This design was run with a modified .lib file in place of the original IHP SG13G2 PDK's. Gate delays, capacitances and power were changed (see the excerpt below), so these are not the results of the original IHP SG13G2. The PDK's .lef, .gds and wire RC files are unchanged.

[config.mk]
export PLATFORM = ihp-sg13g2
export DESIGN_NAME = exception_controller
export DESIGN_NICKNAME = d
export VERILOG_FILES = /design/src/rtl/exception_controller.sv
export SDC_FILE = /design/constraint.sdc
export NUM_CORES = 1
export LEC_CHECK = 0
export BUFFER_PORTS_ARGS = -buffer_cell sg13g2_buf_2
export CAP_MARGIN = 20
export CORE_ASPECT_RATIO = 1.2
export CORE_MARGIN = 25
export CORE_UTILIZATION = 47
export CTS_BUF_LIST = sg13g2_buf_8
export DETAILED_ROUTE_END_ITERATION = 7
export LIB_FILES = /design/modified/sg13g2_stdcell_typ_1p20V_25C.lib
export PLACE_DENSITY = 0.79
export SLEW_MARGIN = 15
export SYNTH_ARGS = -nofsm -noshare
export SYNTH_HDL_FRONTEND = slang
export SYNTH_SLANG_ARGS = --single-unit
[constraint.sdc]
create_clock -name EC_clk -period 1.1 [get_ports EC_clk]
set_input_delay 0.165 -clock EC_clk [delete_from_list [all_inputs] [get_ports EC_clk]]
set_output_delay 0.165 -clock EC_clk [all_outputs]
set_load 0.02 [all_outputs]
[src/rtl/exception_controller.sv]
// exception_controller
// Consumes the exception flag and raw cause bits from the detect stage.
// On an exception it saves the faulting PC, latches a priority-encoded cause,
// squashes the pipeline for FLUSH_CYCLES cycles and redirects fetch to the
// handler vector. It tracks handler residency and returns fetch to the saved
// PC when the handler requests an exception return.
module exception_controller #(
  parameter int                  PC_WIDTH       = 32,
  parameter logic [PC_WIDTH-1:0] HANDLER_VECTOR = 32'h0000_0080,
  parameter int                  FLUSH_CYCLES   = 2
) (
  input  logic                EC_clk,
  input  logic                EC_reset,
  input  logic                EC_flag,
  input  logic                EC_overflow,
  input  logic                EC_invalid_addr,
  input  logic                EC_div_zero,
  input  logic                EC_control,
  input  logic                EC_write2_0,
  input  logic [PC_WIDTH-1:0] EC_pc,
  input  logic                EC_eret,
  input  logic                EC_clr_df,
  output logic                EC_flush,
  output logic                EC_pc_sel,
  output logic [PC_WIDTH-1:0] EC_pc_target,
  output logic [PC_WIDTH-1:0] EC_epc,
  output logic [2:0]          EC_cause,
  output logic                EC_in_handler,
  output logic                EC_double_fault
);

  // Controller states
  localparam logic [2:0] ST_IDLE     = 3'd0;
  localparam logic [2:0] ST_FLUSH    = 3'd1;
  localparam logic [2:0] ST_REDIRECT = 3'd2;
  localparam logic [2:0] ST_HANDLER  = 3'd3;
  localparam logic [2:0] ST_RETURN   = 3'd4;

  // The flush length fits in four bits (1..15).
  localparam logic [3:0] FLUSH_INIT = 4'(FLUSH_CYCLES);

  // Cause codes
  localparam logic [2:0] CAUSE_UNKNOWN = 3'd7;
  localparam int         NUM_CAUSES    = 5;

  logic [2:0]          state_reg, state_next;
  logic [3:0]          cnt_reg, cnt_next;
  logic                flush_reg, flush_next;
  logic                pc_sel_reg, pc_sel_next;
  logic [PC_WIDTH-1:0] pc_target_reg, pc_target_next;
  logic [PC_WIDTH-1:0] epc_reg, epc_next;
  logic [2:0]          cause_reg, cause_next;
  logic                in_handler_reg, in_handler_next;
  logic                double_fault_reg, double_fault_next;

  // ---------------------------------------------------------------------
  // Cause priority encoder. Bit 0 is the highest priority and maps to
  // code 1, bit 4 maps to code 5. A flag with no cause bit is "unknown".
  // ---------------------------------------------------------------------
  logic [NUM_CAUSES-1:0] cause_bits;
  logic [NUM_CAUSES-1:0] first_hit;
  logic [2:0]            hit_code [NUM_CAUSES];
  logic [2:0]            enc_cause;

  assign cause_bits = {EC_write2_0, EC_control, EC_div_zero, EC_overflow, EC_invalid_addr};

  genvar gi;
  generate
    for (gi = 0; gi < NUM_CAUSES; gi++) begin : g_prio
      if (gi == 0) begin : g_top
        assign first_hit[gi] = cause_bits[gi];
      end else begin : g_rest
        // A lower-priority bit only wins if nothing above it is set.
        assign first_hit[gi] = cause_bits[gi] & ~(|cause_bits[gi-1:0]);
      end
      assign hit_code[gi] = first_hit[gi] ? 3'(gi + 1) : 3'd0;
    end
  endgenerate

  // Merge the one-hot winner's code; fall back to "unknown" with no cause.
  always_comb begin
    enc_cause = 3'd0;
    for (int i = 0; i < NUM_CAUSES; i++) begin
      enc_cause = enc_cause | hit_code[i];
    end
    if (cause_bits == '0) begin
      enc_cause = CAUSE_UNKNOWN;
    end
  end

  // ---------------------------------------------------------------------
  // Next-state and next-output logic. Every output is registered, so the
  // combinational block computes the value each register takes next edge.
  // ---------------------------------------------------------------------
  always_comb begin
    state_next        = state_reg;
    cnt_next          = cnt_reg;
    flush_next        = flush_reg;
    pc_sel_next       = pc_sel_reg;
    pc_target_next    = pc_target_reg;
    epc_next          = epc_reg;
    cause_next        = cause_reg;
    in_handler_next   = in_handler_reg;
    double_fault_next = double_fault_reg;

    // Clearing the sticky bit is allowed in any state; a double fault
    // raised in the same cycle overrides it below.
    if (EC_clr_df) begin
      double_fault_next = 1'b0;
    end

    case (state_reg)
      ST_IDLE: begin
        // Exception return with nothing to return from is ignored.
        if (EC_flag) begin
          epc_next   = EC_pc;
          cause_next = enc_cause;
          cnt_next   = FLUSH_INIT;
          flush_next = 1'b1;
          state_next = ST_FLUSH;
        end
      end

      ST_FLUSH: begin
        // The count loaded on entry covers the first flush cycle, so the
        // redirect is issued on the edge where the last count remains.
        if (cnt_reg <= 4'd1) begin
          cnt_next       = 4'd0;
          flush_next     = 1'b0;
          pc_sel_next    = 1'b1;
          pc_target_next = HANDLER_VECTOR;
          state_next     = ST_REDIRECT;
        end else begin
          cnt_next = cnt_reg - 4'd1;
        end
      end

      ST_REDIRECT: begin
        pc_sel_next     = 1'b0;
        in_handler_next = 1'b1;
        state_next      = ST_HANDLER;
      end

      ST_HANDLER: begin
        // A fault inside the handler is only recorded; the saved context
        // is kept so the original exception can still be returned from.
        if (EC_flag) begin
          double_fault_next = 1'b1;
        end else if (EC_eret) begin
          pc_sel_next     = 1'b1;
          pc_target_next  = epc_reg;
          in_handler_next = 1'b0;
          state_next      = ST_RETURN;
        end
      end

      ST_RETURN: begin
        pc_sel_next = 1'b0;
        state_next  = ST_IDLE;
      end

      default: begin
        state_next      = ST_IDLE;
        cnt_next        = 4'd0;
        flush_next      = 1'b0;
        pc_sel_next     = 1'b0;
        in_handler_next = 1'b0;
      end
    endcase
  end

  // State and output registers; reset abandons any operation in progress.
  always_ff @(posedge EC_clk or posedge EC_reset) begin
    if (EC_reset) begin
      state_reg        <= ST_IDLE;
      cnt_reg          <= 4'd0;
      flush_reg        <= 1'b0;
      pc_sel_reg       <= 1'b0;
      pc_target_reg    <= '0;
      epc_reg          <= '0;
      cause_reg        <= 3'd0;
      in_handler_reg   <= 1'b0;
      double_fault_reg <= 1'b0;
    end else begin
      state_reg        <= state_next;
      cnt_reg          <= cnt_next;
      flush_reg        <= flush_next;
      pc_sel_reg       <= pc_sel_next;
      pc_target_reg    <= pc_target_next;
      epc_reg          <= epc_next;
      cause_reg        <= cause_next;
      in_handler_reg   <= in_handler_next;
      double_fault_reg <= double_fault_next;
    end
  end

  assign EC_flush        = flush_reg;
  assign EC_pc_sel       = pc_sel_reg;
  assign EC_pc_target    = pc_target_reg;
  assign EC_epc          = epc_reg;
  assign EC_cause        = cause_reg;
  assign EC_in_handler   = in_handler_reg;
  assign EC_double_fault = double_fault_reg;

endmodule

[ihp-sg13g2_excerpts/config.mk]
# From ihp-sg13g2/config.mk (excerpt)
# A value set with ?= is a default, which the design's own settings replace.
export DONT_USE_CELLS += \
sg13g2_lgcp_1 \
sg13g2_sighold \
sg13g2_slgcp_1 \
sg13g2_dfrbp_2
export CORE_MARGIN ?= 17.5
export PLACE_DENSITY ?= 0.65
export MIN_ROUTING_LAYER    ?= Metal2
export MAX_ROUTING_LAYER    ?= Metal5
[ihp-sg13g2_excerpts/tech.lef]
# From ihp-sg13g2/lef/sg13g2_tech.lef (excerpt)
LAYER Metal2
  TYPE ROUTING ;
  DIRECTION VERTICAL ;
  PITCH 0.48 ;
  WIDTH 0.20 ;
END Metal2
LAYER Metal3
  TYPE ROUTING ;
  DIRECTION HORIZONTAL ;
  PITCH 0.42 ;
  WIDTH 0.20 ;
END Metal3
LAYER Metal4
  TYPE ROUTING ;
  DIRECTION VERTICAL ;
  PITCH 0.48 ;
  WIDTH 0.20 ;
END Metal4
LAYER Metal5
  TYPE ROUTING ;
  DIRECTION HORIZONTAL ;
  PITCH 0.42 ;
  WIDTH 0.20 ;
END Metal5
# From ihp-sg13g2/lef/sg13g2_stdcell.lef (excerpt)
SITE CoreSite
  CLASS CORE ;
  SIZE 0.48 BY 3.78 ;
END CoreSite
[ihp-sg13g2_excerpts/setRC.tcl]
# From ihp-sg13g2/setRC.tcl (excerpt)
# kohm/um and pF/um, for estimates until the routed wires are extracted.
set_layer_rc -layer Metal2 -resistance 2.53519E-03 -capacitance 1.69121E-04
set_layer_rc -layer Metal3 -resistance 1.54329E-03 -capacitance 1.82832E-04
set_layer_rc -layer Metal4 -resistance 6.31424E-04 -capacitance 1.66454E-04
set_layer_rc -layer Metal5 -resistance 6.84051E-04 -capacitance 8.57431E-05
set_wire_rc -signal -resistance 2.07259E-03 -capacitance 1.73072E-04
set_wire_rc -clock -resistance 2.48603E-03 -capacitance 1.44812E-04
[ihp-sg13g2_excerpts/modified/cells.lib]
/* modified .lib: these are not the original PDK's values */
/* An excerpt, not the whole library; the values are the modified ones that the flow read. Cells:
   for some kinds of gate, the type with the most total area after synthesis (run 1). Some cells of
   the worst setup path after synthesis (run 1) are included. Delay tables are given for some arcs
   of that path, cut to the rows and columns near its slews and loads. Of an arc's conditions, only
   those that set its delay on the path are kept. The other tables are samples, cut to their first
   index points. Other cells, attributes and tables are omitted. */
/* /design/modified/sg13g2_stdcell_typ_1p20V_25C.lib (modified) */
library (sg13g2_stdcell_typ_1p20V_25C) {
  delay_model : table_lookup;
  capacitive_load_unit (1,pf);
  leakage_power_unit : "1pW";
  time_unit : "1ns";
  voltage_unit : "1V";
  input_threshold_pct_fall : 50;
  input_threshold_pct_rise : 50;
  nom_voltage : 1.2;
  output_threshold_pct_fall : 50;
  output_threshold_pct_rise : 50;
  slew_lower_threshold_pct_fall : 20;
  slew_lower_threshold_pct_rise : 20;
  slew_upper_threshold_pct_fall : 80;
  slew_upper_threshold_pct_rise : 80;
  power_lut_template (POWER_7x7ds1) {
    variable_1 : input_transition_time;
    variable_2 : total_output_net_capacitance;
  }
  lu_table_template (TIMING_DELAY_7x7ds1) {
    variable_1 : input_net_transition;
    variable_2 : total_output_net_capacitance;
  }
  power_lut_template (passive_POWER_7x1ds1) {
    variable_1 : input_transition_time;
  }
  cell (sg13g2_a21o_1) {
    area : 12.7008;
    cell_leakage_power : 68.0673;
    pin (X) {
      direction : "output";
      function : "((A1*A2)+B1)";
      timing () {
        related_pin : "A2";
        timing_sense : positive_unate;
        timing_type : combinational;
        when : "!B1";
        cell_fall (TIMING_DELAY_7x7ds1) {
          index_1 ("0.0186, 0.0966");
          index_2 ("0.001, 0.0234");
          values ( \
            "0.0804424, 0.132026", \
            "0.105443, 0.157554" \
          );
        }
      }
      internal_power () {
        related_pin : "B1";
        rise_power (POWER_7x7ds1) {
          index_1 ("0.0186, 0.0966, 0.174");
          index_2 ("0.001, 0.0234, 0.039");
          values ( \
            "0.011484, 0.0122487, 0.0122513", \
            "0.0108298, 0.0114788, 0.0117252", \
            "0.0108429, 0.011275, 0.0113036" \
          );
        }
      }
    }
    pin (A1) {
      direction : "input";
      capacitance : 0.00266323;
    }
    pin (A2) {
      direction : "input";
      capacitance : 0.00275119;
    }
    pin (B1) {
      direction : "input";
      capacitance : 0.002579;
    }
  }
  cell (sg13g2_a21oi_1) {
    area : 9.072;
    pin (Y) {
      direction : "output";
      function : "!((A1*A2)+B1)";
      timing () {
        related_pin : "A2";
        timing_sense : negative_unate;
        timing_type : combinational;
        cell_rise (TIMING_DELAY_7x7ds1) {
          index_1 ("0.0186, 0.0966");
          index_2 ("0.001, 0.0234, 0.039");
          values ( \
            "0.0439564, 0.149161, 0.221438", \
            "0.0664996, 0.17571, 0.2481" \
          );
        }
      }
    }
    pin (A1) {
      direction : "input";
      capacitance : 0.00295364;
    }
    pin (A2) {
      direction : "input";
      capacitance : 0.0029885;
    }
    pin (B1) {
      direction : "input";
      capacitance : 0.00282072;
    }
  }
  cell (sg13g2_and2_1) {
    area : 9.072;
    cell_leakage_power : 66.0528;
    pin (X) {
      direction : "output";
      function : "(A*B)";
      timing () {
        related_pin : "A";
        timing_sense : positive_unate;
        timing_type : combinational;
        cell_rise (TIMING_DELAY_7x7ds1) {
          index_1 ("0.0186, 0.0966");
          index_2 ("0.001, 0.0234");
          values ( \
            "0.0643086, 0.13103", \
            "0.0955326, 0.163198" \
          );
        }
      }
    }
    pin (A) {
      direction : "input";
      capacitance : 0.0029748;
    }
    pin (B) {
      direction : "input";
      capacitance : 0.00296726;
    }
  }
  cell (sg13g2_buf_2) {
    area : 9.072;
    pin (X) {
      direction : "output";
      function : "A";
      timing () {
        related_pin : "A";
        timing_sense : positive_unate;
        timing_type : combinational;
        cell_fall (TIMING_DELAY_7x7ds1) {
          index_1 ("0.0186, 0.0966");
          index_2 ("0.001, 0.0468");
          values ( \
            "0.039681, 0.0796692", \
            "0.0632637, 0.104097" \
          );
        }
      }
    }
    pin (A) {
      direction : "input";
      capacitance : 0.00209541;
    }
  }
  cell (sg13g2_buf_8) {
    area : 23.5872;
    cell_leakage_power : 464.102;
    pin (X) {
      direction : "output";
      function : "A";
    }
    pin (A) {
      direction : "input";
      capacitance : 0.00685262;
    }
  }
  cell (sg13g2_dfrbpq_1) {
    area : 48.9888;
    cell_leakage_power : 398.202;
    pin (Q) {
      direction : "output";
      function : "IQ";
      timing () {
        related_pin : "CLK";
        timing_sense : non_unate;
        timing_type : rising_edge;
        cell_rise (TIMING_DELAY_7x7ds1) {
          index_1 ("0.0186, 0.0966");
          index_2 ("0.001, 0.0234");
          values ( \
            "0.104729, 0.148443", \
            "0.129902, 0.174" \
          );
        }
      }
    }
    pin (CLK) {
      direction : "input";
      capacitance : 0.0034344;
      internal_power () {
        rise_power (passive_POWER_7x1ds1) {
          index_1 ("0.0186, 0.0966");
          values ( \
            "0.0213203, 0.0205748" \
          );
        }
      }
    }
    pin (D) {
      direction : "input";
      capacitance : 0.00176033;
    }
    pin (RESET_B) {
      direction : "input";
      capacitance : 0.00630746;
    }
    ff (IQ,IQN) {
      clear : "RESET_B'";
      clocked_on : "CLK";
      next_state : "D";
    }
  }
  cell (sg13g2_inv_1) {
    area : 5.4432;
    cell_leakage_power : 29.6115;
    pin (Y) {
      direction : "output";
      function : "!(A)";
      timing () {
        related_pin : "A";
        timing_sense : negative_unate;
        timing_type : combinational;
        cell_rise (TIMING_DELAY_7x7ds1) {
          index_1 ("0.0186, 0.0966, 0.174");
          index_2 ("0.001, 0.0234");
          values ( \
            "0.0111049, 0.0458443", \
            "0.02151, 0.0687847", \
            "0.026708, 0.0869562" \
          );
        }
      }
    }
    pin (A) {
      direction : "input";
      capacitance : 0.00346961;
    }
  }
  cell (sg13g2_mux2_1) {
    area : 18.144;
    cell_leakage_power : 110.853;
    pin (X) {
      direction : "output";
      function : "(!S*A0)+(S*A1)";
      timing () {
        related_pin : "A0";
        timing_sense : positive_unate;
        timing_type : combinational;
        cell_rise (TIMING_DELAY_7x7ds1) {
          index_1 ("0.0186, 0.0966, 0.174");
          index_2 ("0.001, 0.0234");
          values ( \
            "0.0676534, 0.128128", \
            "0.0980647, 0.158824", \
            "0.118759, 0.180283" \
          );
        }
      }
      internal_power () {
        related_pin : "S";
        rise_power (POWER_7x7ds1) {
          index_1 ("0.0186, 0.0966");
          index_2 ("0.001, 0.0234, 0.039");
          values ( \
            "0.014069, 0.0146589, 0.0147015", \
            "0.0139274, 0.0144874, 0.014578" \
          );
        }
      }
    }
    pin (A0) {
      direction : "input";
      capacitance : 0.00244688;
    }
    pin (A1) {
      direction : "input";
      capacitance : 0.00253846;
    }
    pin (S) {
      direction : "input";
      capacitance : 0.00444427;
    }
  }
  cell (sg13g2_nand2b_1) {
    area : 9.072;
    cell_leakage_power : 96.4635;
    pin (Y) {
      direction : "output";
      function : "!(!A_N*B)";
      timing () {
        related_pin : "A_N";
        timing_sense : positive_unate;
        timing_type : combinational;
        cell_fall (TIMING_DELAY_7x7ds1) {
          index_1 ("0.0186, 0.0966");
          index_2 ("0.001, 0.0234, 0.039");
          values ( \
            "0.0394697, 0.0999722, 0.140342", \
            "0.0597606, 0.120637, 0.161104" \
          );
        }
      }
    }
    pin (A_N) {
      direction : "input";
      capacitance : 0.00208523;
    }
    pin (B) {
      direction : "input";
      capacitance : 0.00281359;
    }
  }
  cell (sg13g2_nor3_1) {
    area : 9.072;
    cell_leakage_power : 59.903;
    pin (Y) {
      direction : "output";
      function : "!(A+B+C)";
      timing () {
        related_pin : "A";
        timing_sense : negative_unate;
        timing_type : combinational;
        cell_rise (TIMING_DELAY_7x7ds1) {
          index_1 ("0.0186, 0.0966");
          index_2 ("0.001, 0.0234, 0.039");
          values ( \
            "0.0491306, 0.176385, 0.263771", \
            "0.0654976, 0.19391, 0.281569" \
          );
        }
      }
    }
    pin (A) {
      direction : "input";
      capacitance : 0.00334219;
    }
    pin (B) {
      direction : "input";
      capacitance : 0.00335471;
    }
    pin (C) {
      direction : "input";
      capacitance : 0.00321762;
    }
  }
  cell (sg13g2_o21ai_1) {
    area : 9.072;
    cell_leakage_power : 72.1848;
    pin (Y) {
      direction : "output";
      function : "!((A1+A2)*B1)";
      timing () {
        related_pin : "B1";
        timing_sense : negative_unate;
        timing_type : combinational;
        when : "(!A1 * A2)";
        cell_fall (TIMING_DELAY_7x7ds1) {
          index_1 ("0.0186, 0.0966");
          index_2 ("0.001, 0.0234");
          values ( \
            "0.0256473, 0.105354", \
            "0.0431077, 0.13852" \
          );
        }
      }
    }
    pin (A1) {
      direction : "input";
      capacitance : 0.00306811;
    }
    pin (A2) {
      direction : "input";
      capacitance : 0.00303995;
    }
    pin (B1) {
      direction : "input";
      capacitance : 0.00292076;
    }
  }
  cell (sg13g2_or2_1) {
    area : 9.072;
    cell_leakage_power : 47.1069;
    pin (X) {
      direction : "output";
      function : "(A+B)";
      timing () {
        related_pin : "A";
        timing_sense : positive_unate;
        timing_type : combinational;
        cell_rise (TIMING_DELAY_7x7ds1) {
          index_1 ("0.0186, 0.0966");
          index_2 ("0.001, 0.0234, 0.039");
          values ( \
            "0.042275, 0.0917557, 0.124331", \
            "0.0701478, 0.120021, 0.152636" \
          );
        }
      }
    }
    pin (A) {
      direction : "input";
      capacitance : 0.00199969;
    }
    pin (B) {
      direction : "input";
      capacitance : 0.00186067;
    }
  }
}
(results with the modified .lib)
## After elaboration in Yosys (flattened, before gate mapping)

Index checks and enable logic that the tools add are counted.

| cells by class | value |
|---|---|
| add/subtract/negate cells | 1 |
| magnitude comparators | 1 |
| eq/ne operators | 8 |
| muxes and demuxes | 31 |
| bitwise operators | 15 |
| reduce and logical (&&, ||, !) cells | 15 |

Operators with widths:

| operator | count |
|---|---|
| $mux W32 | 3 |
| $pmux W32 S2 | 1 |
| $mux W3 | 7 |
| $pmux W3 S4 | 1 |
| $pmux W4 S3 | 1 |
| $reduce_and A4 Y1 | 3 |
| $mux W1 | 11 |
| $pmux W1 S3 | 3 |
| $reduce_or A3 Y1 | 3 |
| $mux W4 | 2 |
| $ne A2 B2 Y1 const B | 4 |
| $not A1 Y1 | 7 |
| $eq A3 B2 Y1 const B | 2 |
| $reduce_and A3 Y1 | 2 |
| $logic_not A5 Y1 | 1 |
| $and A1 B1 Y1 | 4 |
| $le A4 B1 Y1 const B | 1 |
| $mux W2 | 2 |
| $reduce_and A2 Y1 | 2 |
| $reduce_or A4 Y1 | 1 |
| $sub A4 B1 Y4 const B | 1 |
| $eq A3 B1 Y1 const B | 1 |
| $eq A3 B3 Y1 const B | 1 |
| $logic_not A3 Y1 | 1 |
| 6 further kinds | 6 |

| storage, ports and cells | value |
|---|---|
| register bits | 78 |
| output and inout port bits | 71 |
| word-level logic and storage cells | 80 |

## Depth between registers and ports, before layout

Gate-level depths: netlist (run 1).

| logic depth | value |
|---|---|
| depth in word-level cells | 8 |
| depth in mapped cells | 7 |
| mapped depth without buffers | 4 |

## Worst setup path before layout (run 1)

OpenSTA, ideal clock, no wires.

| timing path | value |
|---|---|
| kind | in2reg |
| start | input EC_flag |
| end | register pc_target_reg[10], in the netlist EC_pc_target[10] |
| arrival time | 0.532 ns |
| data required time | 1.021 ns |
| slack | 0.489 ns |
| stages | 6 |
| buffers on the path | 2 |
| cell sequence | nand2b_1 a21oi_1 o21ai_1 buf_2 buf_2 a21o_1 |

| between the ends | value |
|---|---|
| word-level cells in the longest chain between the ends | 2 |

RTL lines:

| item | line | text |
|---|---|---|
| from (decl) | 14 | `input logic EC_flag,` |
| $ne A2 B2 Y1 (no source line) | - |  |
| $reduce_and A4 Y1 (no source line) | - |  |
| to (signal assigned) | 189 | `pc_target_reg <= pc_target_next;` |
| to (decl) | 50 | `logic [PC_WIDTH-1:0] pc_target_reg, pc_target_next;` |

No other way between the ends.
A chain may end at the register's enable or synchronous reset.

## Worst setup path after layout (run 1)

| timing path | value |
|---|---|
| start | register state_reg[1] |
| end | register pc_target_reg[9], in the netlist EC_pc_target[9] |

| between the ends | value |
|---|---|
| word-level cells in the longest chain between the ends | 3 |

RTL lines:

| item | line | text |
|---|---|---|
| from (decl) | 46 | `logic [2:0] state_reg, state_next;` |
| from (signal assigned) | 185 | `state_reg <= state_next;` |
| $eq A3 B1 Y1 or $eq A3 B2 Y1 (tied branches) | 112 | `case (state_reg)` |
| $ne A2 B2 Y1 (no source line) or $reduce_bool A2 Y1 (tied branches) | - |  |
| $reduce_and A4 Y1 (no source line) | - |  |

Parallel ways exist; a longest one is shown, timed or not.

## The excerpt's cells in the synthesized netlist (run 1)

Instances and area:

| library cell | count | area (µm²) |
|---|---|---|
| dfrbpq_1 | 78 | 3821.1 |
| mux2_1 | 32 | 580.6 |
| a21o_1 | 35 | 444.5 |
| and2_1 | 32 | 290.3 |
| buf_8 | 4 | 94.3 |
| a21oi_1 | 10 | 90.7 |
| o21ai_1 | 10 | 90.7 |
| nor3_1 | 7 | 63.5 |
| inv_1 | 11 | 59.9 |
| buf_2 | 6 | 54.4 |
| nand2b_1 | 4 | 36.3 |
| or2_1 | 2 | 18.1 |
| types not in the excerpt (11) | 24 | 284.7 |
| all cells | 255 | 5929.3 |

## Worst setup path after synthesis (run 1), arc by arc

OpenSTA, ideal clock, no wires.

| start of the path | value |
|---|---|
| kind | in2reg |
| input arrival | 0.1650 ns |

Arc by arc:

| library cell | pins | edges | input slew (ns) | load (pF) | arc delay (ns) | output arrival (ns) |
|---|---|---|---|---|---|---|
| nand2b_1 | A_N to Y | fall to fall | 0.0000 | 0.0123 | 0.0651 | 0.2301 |
| a21oi_1 | A2 to Y | fall to rise | 0.0526 | 0.0030 | 0.0633 | 0.2935 |
| o21ai_1 | B1 to Y | rise to fall | 0.0465 | 0.0021 | 0.0359 | 0.3294 |
| buf_2 | A to X | fall to fall | 0.0283 | 0.0116 | 0.0519 | 0.3813 |
| buf_2 | A to X | fall to fall | 0.0204 | 0.0272 | 0.0631 | 0.4444 |
| a21o_1 | A2 to X | fall to fall | 0.0349 | 0.0018 | 0.0874 | 0.5319 |

| end of the path | value |
|---|---|
| arrival time | 0.5319 ns |
| data required time | 1.0213 ns |
| slack | 0.4894 ns |

(results with the modified .lib)
==> results of run 1 <==
## per-layer routing
| metal | GRT usage | vias to the layer above |
|---|---|---|
| Metal5 | 0 | - |
| Metal1 | - | 1249 |
| Metal4 | 0 | 0 |
| Metal2 | 0.160 | 1015 |
| Metal3 | 0.100 | 35 |
## cell type report
type | instances | share of cell area
clock buffer | 17 | 0.0543
clock inverter | 2 | 0.00147
inverter | 11 | 0.00836
multi-input combinational | 152 | 0.245
sequential | 78 | 0.518
timing repair buffer | 147 | 0.173
## stage by stage
step / utilization / total power, mW / hold WS [ns] / instances / setup slack (ns)
floorplan: - / 14.2 / 0.186 / 255 / 0.375
global placement: 0.566 / 16.0 / 0.182 / 388 / 0.290
detailed placement: 0.566 / 16.1 / 0.186 / 388 / 0.274
CTS: 0.600 / 19.0 / 0.159 / 407 / 0.287
global route: 0.600 / 19.5 / 0.161 / 407 / 0.202
finish: 0.600 / 18.9 / 0.169 / 407 / 0.290
## cell usage in the layout, fill, tap and decap left out, drive strengths merged, types with 5 or more instances in the layout
master  instances
a21o           35
a21oi          10
and2           32
buf           164
dfrbpq         78
inv            13
mux2           32
nor2            5
nor3            7
o21ai          10
## cells by family (layout without fill, tap and decap cells)
logic type      after synthesis  in the layout  synth area share
compound gates               58             58             0.111
simple gates                 62             62            0.0964
flops                        78             78             0.644
buf+inv                      25            177            0.0502
mux                          32             32            0.0979
## worst paths after layout
path	startpoint	to	slack, ns	depth (start not counted)
hold reg to reg	EC_cause[0]$_DFFE_PP0P_	EC_cause[0]$_DFFE_PP0P_	0.19	2
setup / recovery	state_reg[1]$_DFFE_PP0P_	EC_pc_target[9]$_DFFE_PP0P_	0.29	7
setup reg to reg	state_reg[1]$_DFFE_PP0P_	EC_pc_target[9]$_DFFE_PP0P_	0.29	7
max in group asynchronous	EC_reset	EC_pc_target[27]$_DFFE_PP0P_	0.58	5
min in group asynchronous	EC_reset	EC_epc[23]$_DFFE_PP0P_	0.20	2
hold / removal	EC_clr_df	EC_double_fault$_DFF_PP0_	0.17	3
## report_power, final
group          internal (mW)  total [mW]  switching, mW
clock                   2.16        2.89          0.724
combinational           2.68        4.47           1.80
sequential              11.0        11.5          0.507
total                   15.8        18.9           3.03
## critical path: cells and delay by family, from the launching register on
family	cells	cell delay, ns
buffers and inverters	3	0.26
AO/OA/AOI/OAI	1	0.05
flip-flops	1	0.12
AND/OR/NAND/NOR	3	0.29
==> flow_summary.yaml, run 1 <==
yosys:
  synth_area_per_cell_um2: 23.3
  postSynth.topFlopCell: "dfrbpq_1"
  synth_fp_nets: 297
  netlist_top_cells_area: "dfrbpq_1 64%, mux2_1 9.8%, a21o_1 7.5%"
  synth.ff_latch_count: 78
  yosysSeqAreaShare: 0.644
  ys.warnings.count: 1
  synthesis.instances: 255
  synthesis.area_um2: 5930
  synth_common_cells: "78 x dfrbpq_1, 35 x a21o_1, 32 x and2_1, 32 x mux2_1, 11 x inv_1"
  post_synth_num_cell_types: 23
  synth_top_cell_by_area: "dfrbpq_1"
  yosysTopAreaCellShare: 0.644
  synth_most_common_cell: "dfrbpq_1"
setup_path:
  worstSetupPathType: "reg2reg"
  worstPathArrival_ns: 0.86
  timing.critical_path.cells: "buf_1 -> nand3b_1 -> nor2_2 -> buf_2 -> buf_1 -> and2_1 -> a21o_1"
  type_of_destination_of_the_critical_path: "register"
  crit_fanout: 8
  library_cell_contributing_the_largest_single_delay_on_the_critical_path: "dfrbpq_1"
  worst-endpoint-required_ns: 1.15
  crit_top_cell: "buf_1"
  crit_path_max_incr_delay_ns: 0.12
  timing.critical_path.from_type: "register"
clock_network:
  postCtsSetupBuffers: 0
  cts_sinks: 78
  cts_max_path_buffers: 2
  cts-htree-levels: 4
  cts.clk_slew.worst_paths_ns: 0.02
  cts-buffers-inserted: 17
  post_cts_hold_buffer_count: 0
  insertion_delay_ns: 0.13
  tritoncts_clock_tree: "done"
  clock_tree_root: "buf_8"
  post_cts_resize_count: 0
finish:
  number_of_antenna_cells_inserted: 0
  fillCellCount: 642
  stdcell_area_um2: 7380
  ff_latch_area_um2: 3820
  drive_gt1_frac: 0.337
  fin_nets: 449
  multi_input_comb_area_um2: 1810
  flow.area_growth_from_synthesis_pct: 24.5
timing:
  fin_skew_ns: 0.00159
  min_period_over_period: 0.737
  setup_viol: 0
  rsz0062_at_grt: "no"
  finalWorstPathRequiredPeriod_ns: 0.810
  timing_worst_slew_pin_value_ns: 0.172
  final_max_slew_violation_count: 0
  hold_viol_final: 0
  final_sum_of_negative_setup_slack_ns: 0
  drv_fanout: 1
  worst_slew_margin_rel: 0.931
  maxClockFrequency_mhz: 1230
floorplanning:
  vert_die_dim_um: 173
  tapCellCount: 0
  num_io_pins: 113
  initial_core_util: 0.482
  die_footprint_um2: 26400
  fp-row-count: 32
  area_of_the_core_region_um2: 12300
  dieWidth_um: 153
routing:
  detail_route.iter0.violations: 72
  wirelength_per_cell_um: 29.6
  wl_metal4_um: 154
  metal3_wirelength_um: 5280
  post_drt_via_cell_ratio: 5.65
  wl_um: 12100
  drc: 0
  firstDrtPassIters: 4
  detail-route-antenna-nets: 0
  detail_route.wirelength.metal2_um: 6620
  via_count: 2299
  top_layer: "Metal4"
global_routing:
  number_of_antenna_violations_at_the_first_check_in_global_routing: 0
  number_of_global_route_vias_before_repair: 2517
  grt_overflow_total: 0
  grt_first_pass_wirelength_um: 18500
  grt_max_degree: 17
  grt.total_usage: 0.0634
outcome:
  failed_checks: "fanout limit"
  run_status: "finished, violations left"
pwr:
  peakVddDrop_uv: 18700
  power.static_leakage_nw: 219
  power.density_cell_area_nw_per_um2: 2560
placement:
  numPortBuffers: 112
  detailedPlacementHpwl_um: 9800
  gp_routability_congestion: 0.556
  placed_area_um2: 6970
flow_run:
  max-cap-violations: 0
worst_hold_path:
  min-delay-path-class: "in2reg"
No activity file was read; power rests on OpenSTA's default activity.
==> run 2: changes to the inputs <==
--- a/config.mk
+++ b/config.mk
@@ -9,11 +9,11 @@
 export CAP_MARGIN = 20
 export CORE_ASPECT_RATIO = 1.2
 export CORE_MARGIN = 25
-export CORE_UTILIZATION = 47
+export CORE_UTILIZATION = 52
 export CTS_BUF_LIST = sg13g2_buf_8
 export DETAILED_ROUTE_END_ITERATION = 7
 export LIB_FILES = /design/modified/sg13g2_stdcell_typ_1p20V_25C.lib
-export PLACE_DENSITY = 0.79
+export PLACE_DENSITY = 0.83
 export SLEW_MARGIN = 15
 export SYNTH_ARGS = -nofsm -noshare
 export SYNTH_HDL_FRONTEND = slang
==> constraint.sdc (replaced) <==
create_clock -name EC_clk -period 0.8 [get_ports EC_clk]
set_input_delay 0.12 -clock EC_clk [delete_from_list [all_inputs] [get_ports EC_clk]]
set_output_delay 0.12 -clock EC_clk [all_outputs]
set_load 0.02 [all_outputs]
(results with the modified .lib)
==> run 2 against run 1 <==
  * The flow still finishes with violations (fanout limit)
  * Maximum frequency is 11% higher
  * Sequential cell count unchanged
  * Setup slack worse by 0.22 ns
  * Clock power grew 38%
  * Hold slack worse by 0.045 ns
  * Combinational power is 40% higher
  * Sequential share of layout area is 0.15 points lower
  * Clock-buffer cell count unchanged
  * Via count grew 1.5%
  * Final cell count rose by 0.25%
  * Non-clock buffer count grew 1
  * Largest power group unchanged
==> flow_summary.yaml, run 2 (synthesis gave the netlist of run 1 again) <==
setup_path:
  reg2reg_setup_slack_ns: 0.07
  worst-endpoint-required_ns: 0.85
  crit_fanout: 8
  critPathLaunch: "state_reg[0]$_DFFE_PP0P_"
  type_of_destination_of_the_critical_path: "register"
  path_delay_family: "simple AND/OR/NAND/NOR gates"
  library_cell_contributing_the_largest_single_delay_on_the_critical_path: "dfrbpq_1"
  crit-reg2reg-launch: "state_reg[0]$_DFFE_PP0P_"
  worst_r2r_endpoint: "EC_pc_target[12]$_DFFE_PP0P_"
  worstSetupPathType: "reg2reg"
  crit_path_max_incr_delay_ns: 0.17
  worstPathBufferInverterCount: 1
  timing.critical_path.cells: "nand3b_1 -> nor2_2 -> buf_1 -> and2_1 -> a21o_1"
  worstPathArrival_ns: 0.78
  timing.critical_path.from_type: "register"
  number_of_cells_on_the_worst_reg_to_reg_path: 5
floorplanning:
  vert_die_dim_um: 167
  num_io_pins: 113
  fp-row-count: 30
  area_of_the_core_region_um2: 11000
  die_footprint_um2: 24600
  initial_core_util: 0.539
  dieWidth_um: 147
  tapCellCount: 0
clock_network:
  post_cts_hold_buffer_count: 0
  cts-htree-levels: 4
  insertion_delay_ns: 0.13
  cts.clk_slew.worst_paths_ns: 0.02
  postCtsSetupBuffers: 0
  cts_sinks: 78
  post_cts_resize_count: 0
  cts_max_path_buffers: 2
  clock_tree_root: "buf_8"
  tritoncts_clock_tree: "done"
  cts-buffers-inserted: 17
global_routing:
  grt.total_usage: 0.0700
  number_of_antenna_violations_at_the_first_check_in_global_routing: 0
  grt_max_degree: 17
  number_of_global_route_vias_before_repair: 2445
  grt_overflow_total: 0
  grt_first_pass_wirelength_um: 18400
routing:
  drc: 0
  detail_route.iter0.violations: 197
  detail-route-antenna-nets: 0
  wirelength_per_cell_um: 30.2
  post_drt_via_cell_ratio: 5.72
  via_count: 2333
  wl_um: 12300
  firstDrtPassIters: 4
timing:
  min_period_over_period: 0.909
  setup_viol: 0
  worst_slew_margin_rel: 0.934
  rsz0062_at_grt: "no"
  final_sum_of_negative_setup_slack_ns: 0
  drv_fanout: 1
  holdWs_ns: 0.124
  final_max_slew_violation_count: 0
  finalWorstPathRequiredPeriod_ns: 0.727
  maxClockFrequency_mhz: 1380
  fin_skew_ns: 0.00290
  hold_viol_final: 0
  timing_worst_slew_pin_value_ns: 0.166
placement:
  detailedPlacementHpwl_um: 10100
  placed_area_um2: 6990
  gp_routability_congestion: 0.567
  numPortBuffers: 112
finish:
  mostFrequentLayoutCells: "121 x buf_2, 78 x dfrbpq_1, 35 x a21o_1"
  final_common_cell: "buf_2"
  number_of_antenna_cells_inserted: 0
  stdcell_area_um2: 7400
  fin_nets: 450
  fillCellCount: 497
  drive_gt1_frac: 0.350
  flow.area_growth_from_synthesis_pct: 24.9
worst_hold_path:
  min_delay_path_depth: 3
  hold_path_startpoint: "EC_clr_df"
  min-delay-path-class: "in2reg"
  min_delay_worst_endpoint: "EC_double_fault$_DFF_PP0_"
outcome:
  run_status: "finished, violations left"
  failed_checks: "fanout limit"
flow_run:
  max-cap-violations: 0
pwr:
  peakVddDrop_uv: 33200
  power.density_cell_area_nw_per_um2: 3520
  power.static_leakage_nw: 174
==> run 2: cell count changes in the layout (fill, tap and decap cells not counted), sizes merged <==
cell / before / now
buf: 164 / 165
==> run 2: stage by stage <==
step	utilization	power, mW	cells	setup slack, ns
floorplan	-	19.5	255	0.120
global placement	0.635	22.1	389	0.0868
detailed placement	0.635	22.2	389	0.0610
CTS	0.673	26.2	408	0.0738
global route	0.673	26.9	408	0.0115
finish	0.673	26.1	408	0.0730
==> run 2: per-layer routing <==
layer | share of wire | up-vias | global-route usage | wire length [um]
Metal5 | 0 | - | 0 | 0
Metal3 | 0.39 | 34 | 0.0956 | 4780
Metal2 | 0.60 | 1048 | 0.195 | 7410
Metal1 | - | 1251 | - | -
Metal4 | 0.011 | 0 | 0 | 134
==> run 2: how the worst max path moves through the flow <==
stage | end | slack (ns) | cells past startpoint
2_1_floorplan | EC_cause[0]$_DFFE_PP0P_ | 0.12 | 1
3_3_place_gp | EC_epc[15]$_DFFE_PP0P_ | 0.09 | 6
3_5_place_dp | EC_epc[18]$_DFFE_PP0P_ | 0.06 | 6
4_1_cts | EC_pc_target[17]$_DFFE_PP0P_ | 0.07 | 6
5_1_grt | EC_pc_target[24]$_DFFE_PP0P_ | 0.01 | 5
6_report | EC_pc_target[12]$_DFFE_PP0P_ | 0.07 | 5
==> run 2: tightest hold or removal path: stages <==
cell	delay, ns
buf_2	0.03
nand2b_1	0.04
o21ai_1	0.03
==> run 2: power breakdown <==
part	internal (mW)	total [mW]	switching (mW)
sequential	15.1	15.8	0.723
clock	2.97	3.99	1.02
combinational	3.74	6.24	2.50
total	21.8	26.1	4.23
==> run 2: cell type report <==
cell class	count	area (um^2)	share of cell area
clock inverters	2	10.9	0.00147
clock buffers	17	401	0.0542
flip-flops and latches	78	3820	0.516
multi-input cells	152	1820	0.245
repair buffers	148	1290	0.175
inverters	11	61.7	0.00833
==> run 3: changes to the inputs <==
--- a/config.mk
+++ b/config.mk
@@ -5,7 +5,7 @@
 export SDC_FILE = /design/constraint.sdc
 export NUM_CORES = 1
 export LEC_CHECK = 0
-export BUFFER_PORTS_ARGS = -buffer_cell sg13g2_buf_2
+export BUFFER_PORTS_ARGS = -buffer_cell sg13g2_buf_1
 export CAP_MARGIN = 20
 export CORE_ASPECT_RATIO = 1.2
 export CORE_MARGIN = 25
(results with the modified .lib)
==> run 3 against run 2 <==
  * The flow still finishes with violations (fanout limit)
  * Global-route usage is 0.10 points lower
  * Setup slack worse by 0.0016 ns
  * Utilization is 1.6 points lower
  * Critical path depth increased by 1
  * Via count grew 0.56%
  * Non-clock buffer count is 4 higher
  * Sequential share of layout area rose by 1.3 points
  * Clock skew increased by 0.0016 ns
  * Total power decreased by 2.7%
  * Clock power hardly changed
  * Critical path type unchanged
  * Largest power group unchanged
==> flow_summary.yaml, run 3 (synthesis gave the netlist of run 1 again) <==
outcome:
  run_status: "finished, violations left"
  failed_checks: "fanout limit"
setup_path:
  timing.critical_path.cells: "nand2b_1 -> a21oi_1 -> o21ai_1 -> buf_2 -> buf_1 -> a21o_1"
  number_of_cells_on_the_worst_reg_to_reg_path: 6
  worstPathArrival_ns: 0.78
  library_cell_contributing_the_largest_single_delay_on_the_critical_path: "dfrbpq_1"
  worstSetupPathType: "reg2reg"
  crit_path_max_incr_delay_ns: 0.17
  worst-endpoint-required_ns: 0.85
  type_of_destination_of_the_critical_path: "register"
  timing.critical_path.from_type: "register"
  crit_fanout: 8
pwr:
  power_mw: 25.4
  power.static_leakage_nw: 174
  power.density_cell_area_nw_per_um2: 3510
  peakVddDrop_uv: 24200
routing:
  detail-route-antenna-nets: 0
  drc: 0
  post_drt_via_cell_ratio: 5.69
  metal3_wirelength_um: 4790
  wl_metal4_um: 115
  via_count: 2346
  wirelength_per_cell_um: 29.2
  detail_route.wirelength.metal2_um: 7120
  detail_route.iter0.violations: 188
  wl_um: 12000
  firstDrtPassIters: 4
timing:
  final_max_slew_violation_count: 0
  maxClockFrequency_mhz: 1370
  setup_viol: 0
  drv_fanout: 1
  rsz0062_at_grt: "no"
  fin_skew_ns: 0.00451
  hold_viol_final: 0
  finalWorstPathRequiredPeriod_ns: 0.729
  min_period_over_period: 0.911
  final_sum_of_negative_setup_slack_ns: 0
  timing_worst_slew_pin_value_ns: 0.184
  worst_slew_margin_rel: 0.927
finish:
  mostFrequentLayoutCells: "141 x buf_1, 78 x dfrbpq_1, 35 x a21o_1"
  final_common_cell: "buf_1"
  stdcell_area_um2: 7230
  flow.area_growth_from_synthesis_pct: 21.9
  finalNonFillerCells: 412
  fin_nets: 454
  number_of_antenna_cells_inserted: 0
  drive_gt1_frac: 0.0777
placement:
  place_inst: 389
  gp_routability_congestion: 0.591
  numPortBuffers: 112
  placed_area_um2: 6780
  detailedPlacementHpwl_um: 9850
clock_network:
  cts.clk_slew.worst_paths_ns: 0.02
  tritoncts_clock_tree: "done"
  cts-buffers-inserted: 17
  clock_tree_root: "buf_8"
  cts-htree-levels: 4
  cts_sinks: 78
  insertion_delay_ns: 0.13
  cts_max_path_buffers: 2
  post_cts_hold_buffer_count: 0
floorplanning:
  vert_die_dim_um: 167
  num_io_pins: 113
  initial_core_util: 0.539
  dieWidth_um: 147
  area_of_the_core_region_um2: 11000
  fp-row-count: 30
  die_footprint_um2: 24600
  tapCellCount: 0
worst_hold_path:
  min-delay-path-class: "in2reg"
  min_delay_path_depth: 3
global_routing:
  grt_first_pass_wirelength_um: 18100
  grt_max_degree: 17
  number_of_global_route_vias_before_repair: 2442
  number_of_antenna_violations_at_the_first_check_in_global_routing: 0
  grt_overflow_total: 0
  grt.total_usage: 0.0689
flow_run:
  max-cap-violations: 0
## run 3: cell count changes in the layout (fill, tap and decap cells not counted)
cell	change
buf_1	+114
buf_2	-110
nand2b_1	+1
nand2b_2	-1
## run 3: report_power, final
group	internal, mW	switching (mW)
Clock	2.97	1.01
Combinational	3.07	2.49
Sequential	15.1	0.712
Total	21.2	4.21
## run 3: critical path, delay by kind of cell, from the launching register on
| kind | cells | cell delay [ns] |
|---|---|---|
| buffers and inverters | 2 | 0.17 |
| DFF | 1 | 0.17 |
| and+or+nand+nor | 1 | 0.09 |
| AOI/OAI and AO/OA | 3 | 0.22 |
## run 3: timing repair
item,CTS,global route
setup buffers,0,4
setup endpoints to repair,0,13
resized for setup,0,1
## run 3: final timing paths
path | start | slack, ns | to
worst max-delay path | state_reg[0]$_DFFE_PP0P_ | 0.07 | EC_pc_target[16]$_DFFE_PP0P_
worst max register to register | state_reg[0]$_DFFE_PP0P_ | 0.07 | EC_pc_target[16]$_DFFE_PP0P_
worst min-delay path | EC_clr_df | 0.12 | EC_double_fault$_DFF_PP0_
min in group asynchronous | EC_reset | 0.14 | EC_pc_target[23]$_DFFE_PP0P_
max in group asynchronous | EC_reset | 0.36 | EC_pc_target[14]$_DFFE_PP0P_
worst min register to register | EC_pc_target[7]$_DFFE_PP0P_ | 0.19 | EC_pc_target[7]$_DFFE_PP0P_
## run 3: layout make-up
| class | instances | area, um^2 |
|---|---|---|
| clock inverter | 2 | 10.9 |
| timing repair buffer | 152 | 1120 |
| sequential | 78 | 3820 |
| fill | 515 | 3770 |
| clock buffer | 17 | 401 |
| multi-input combinational | 152 | 1810 |
| inverter | 11 | 61.7 |
## run 3: per-stage QoR
step / util / setup slack, ns / hold WS [ns]
6_report: 0.657 / 0.0714 / 0.121
3_3_place_gp: 0.617 / 0.0560 / 0.180
3_5_place_dp: 0.617 / 0.0322 / 0.184
2_1_floorplan: - / 0.120 / 0.186
5_1_grt: 0.657 / 0.00254 / 0.106
4_1_cts: 0.654 / 0.0334 / 0.115
## run 3: metal layers
metal,global-route usage,up-vias,part of all wire
Metal1,-,1249,-
Metal2,0.189,1067,0.59
Metal3,0.0972,30,0.40
Metal4,0,0,0.0096
Metal5,0,-,0
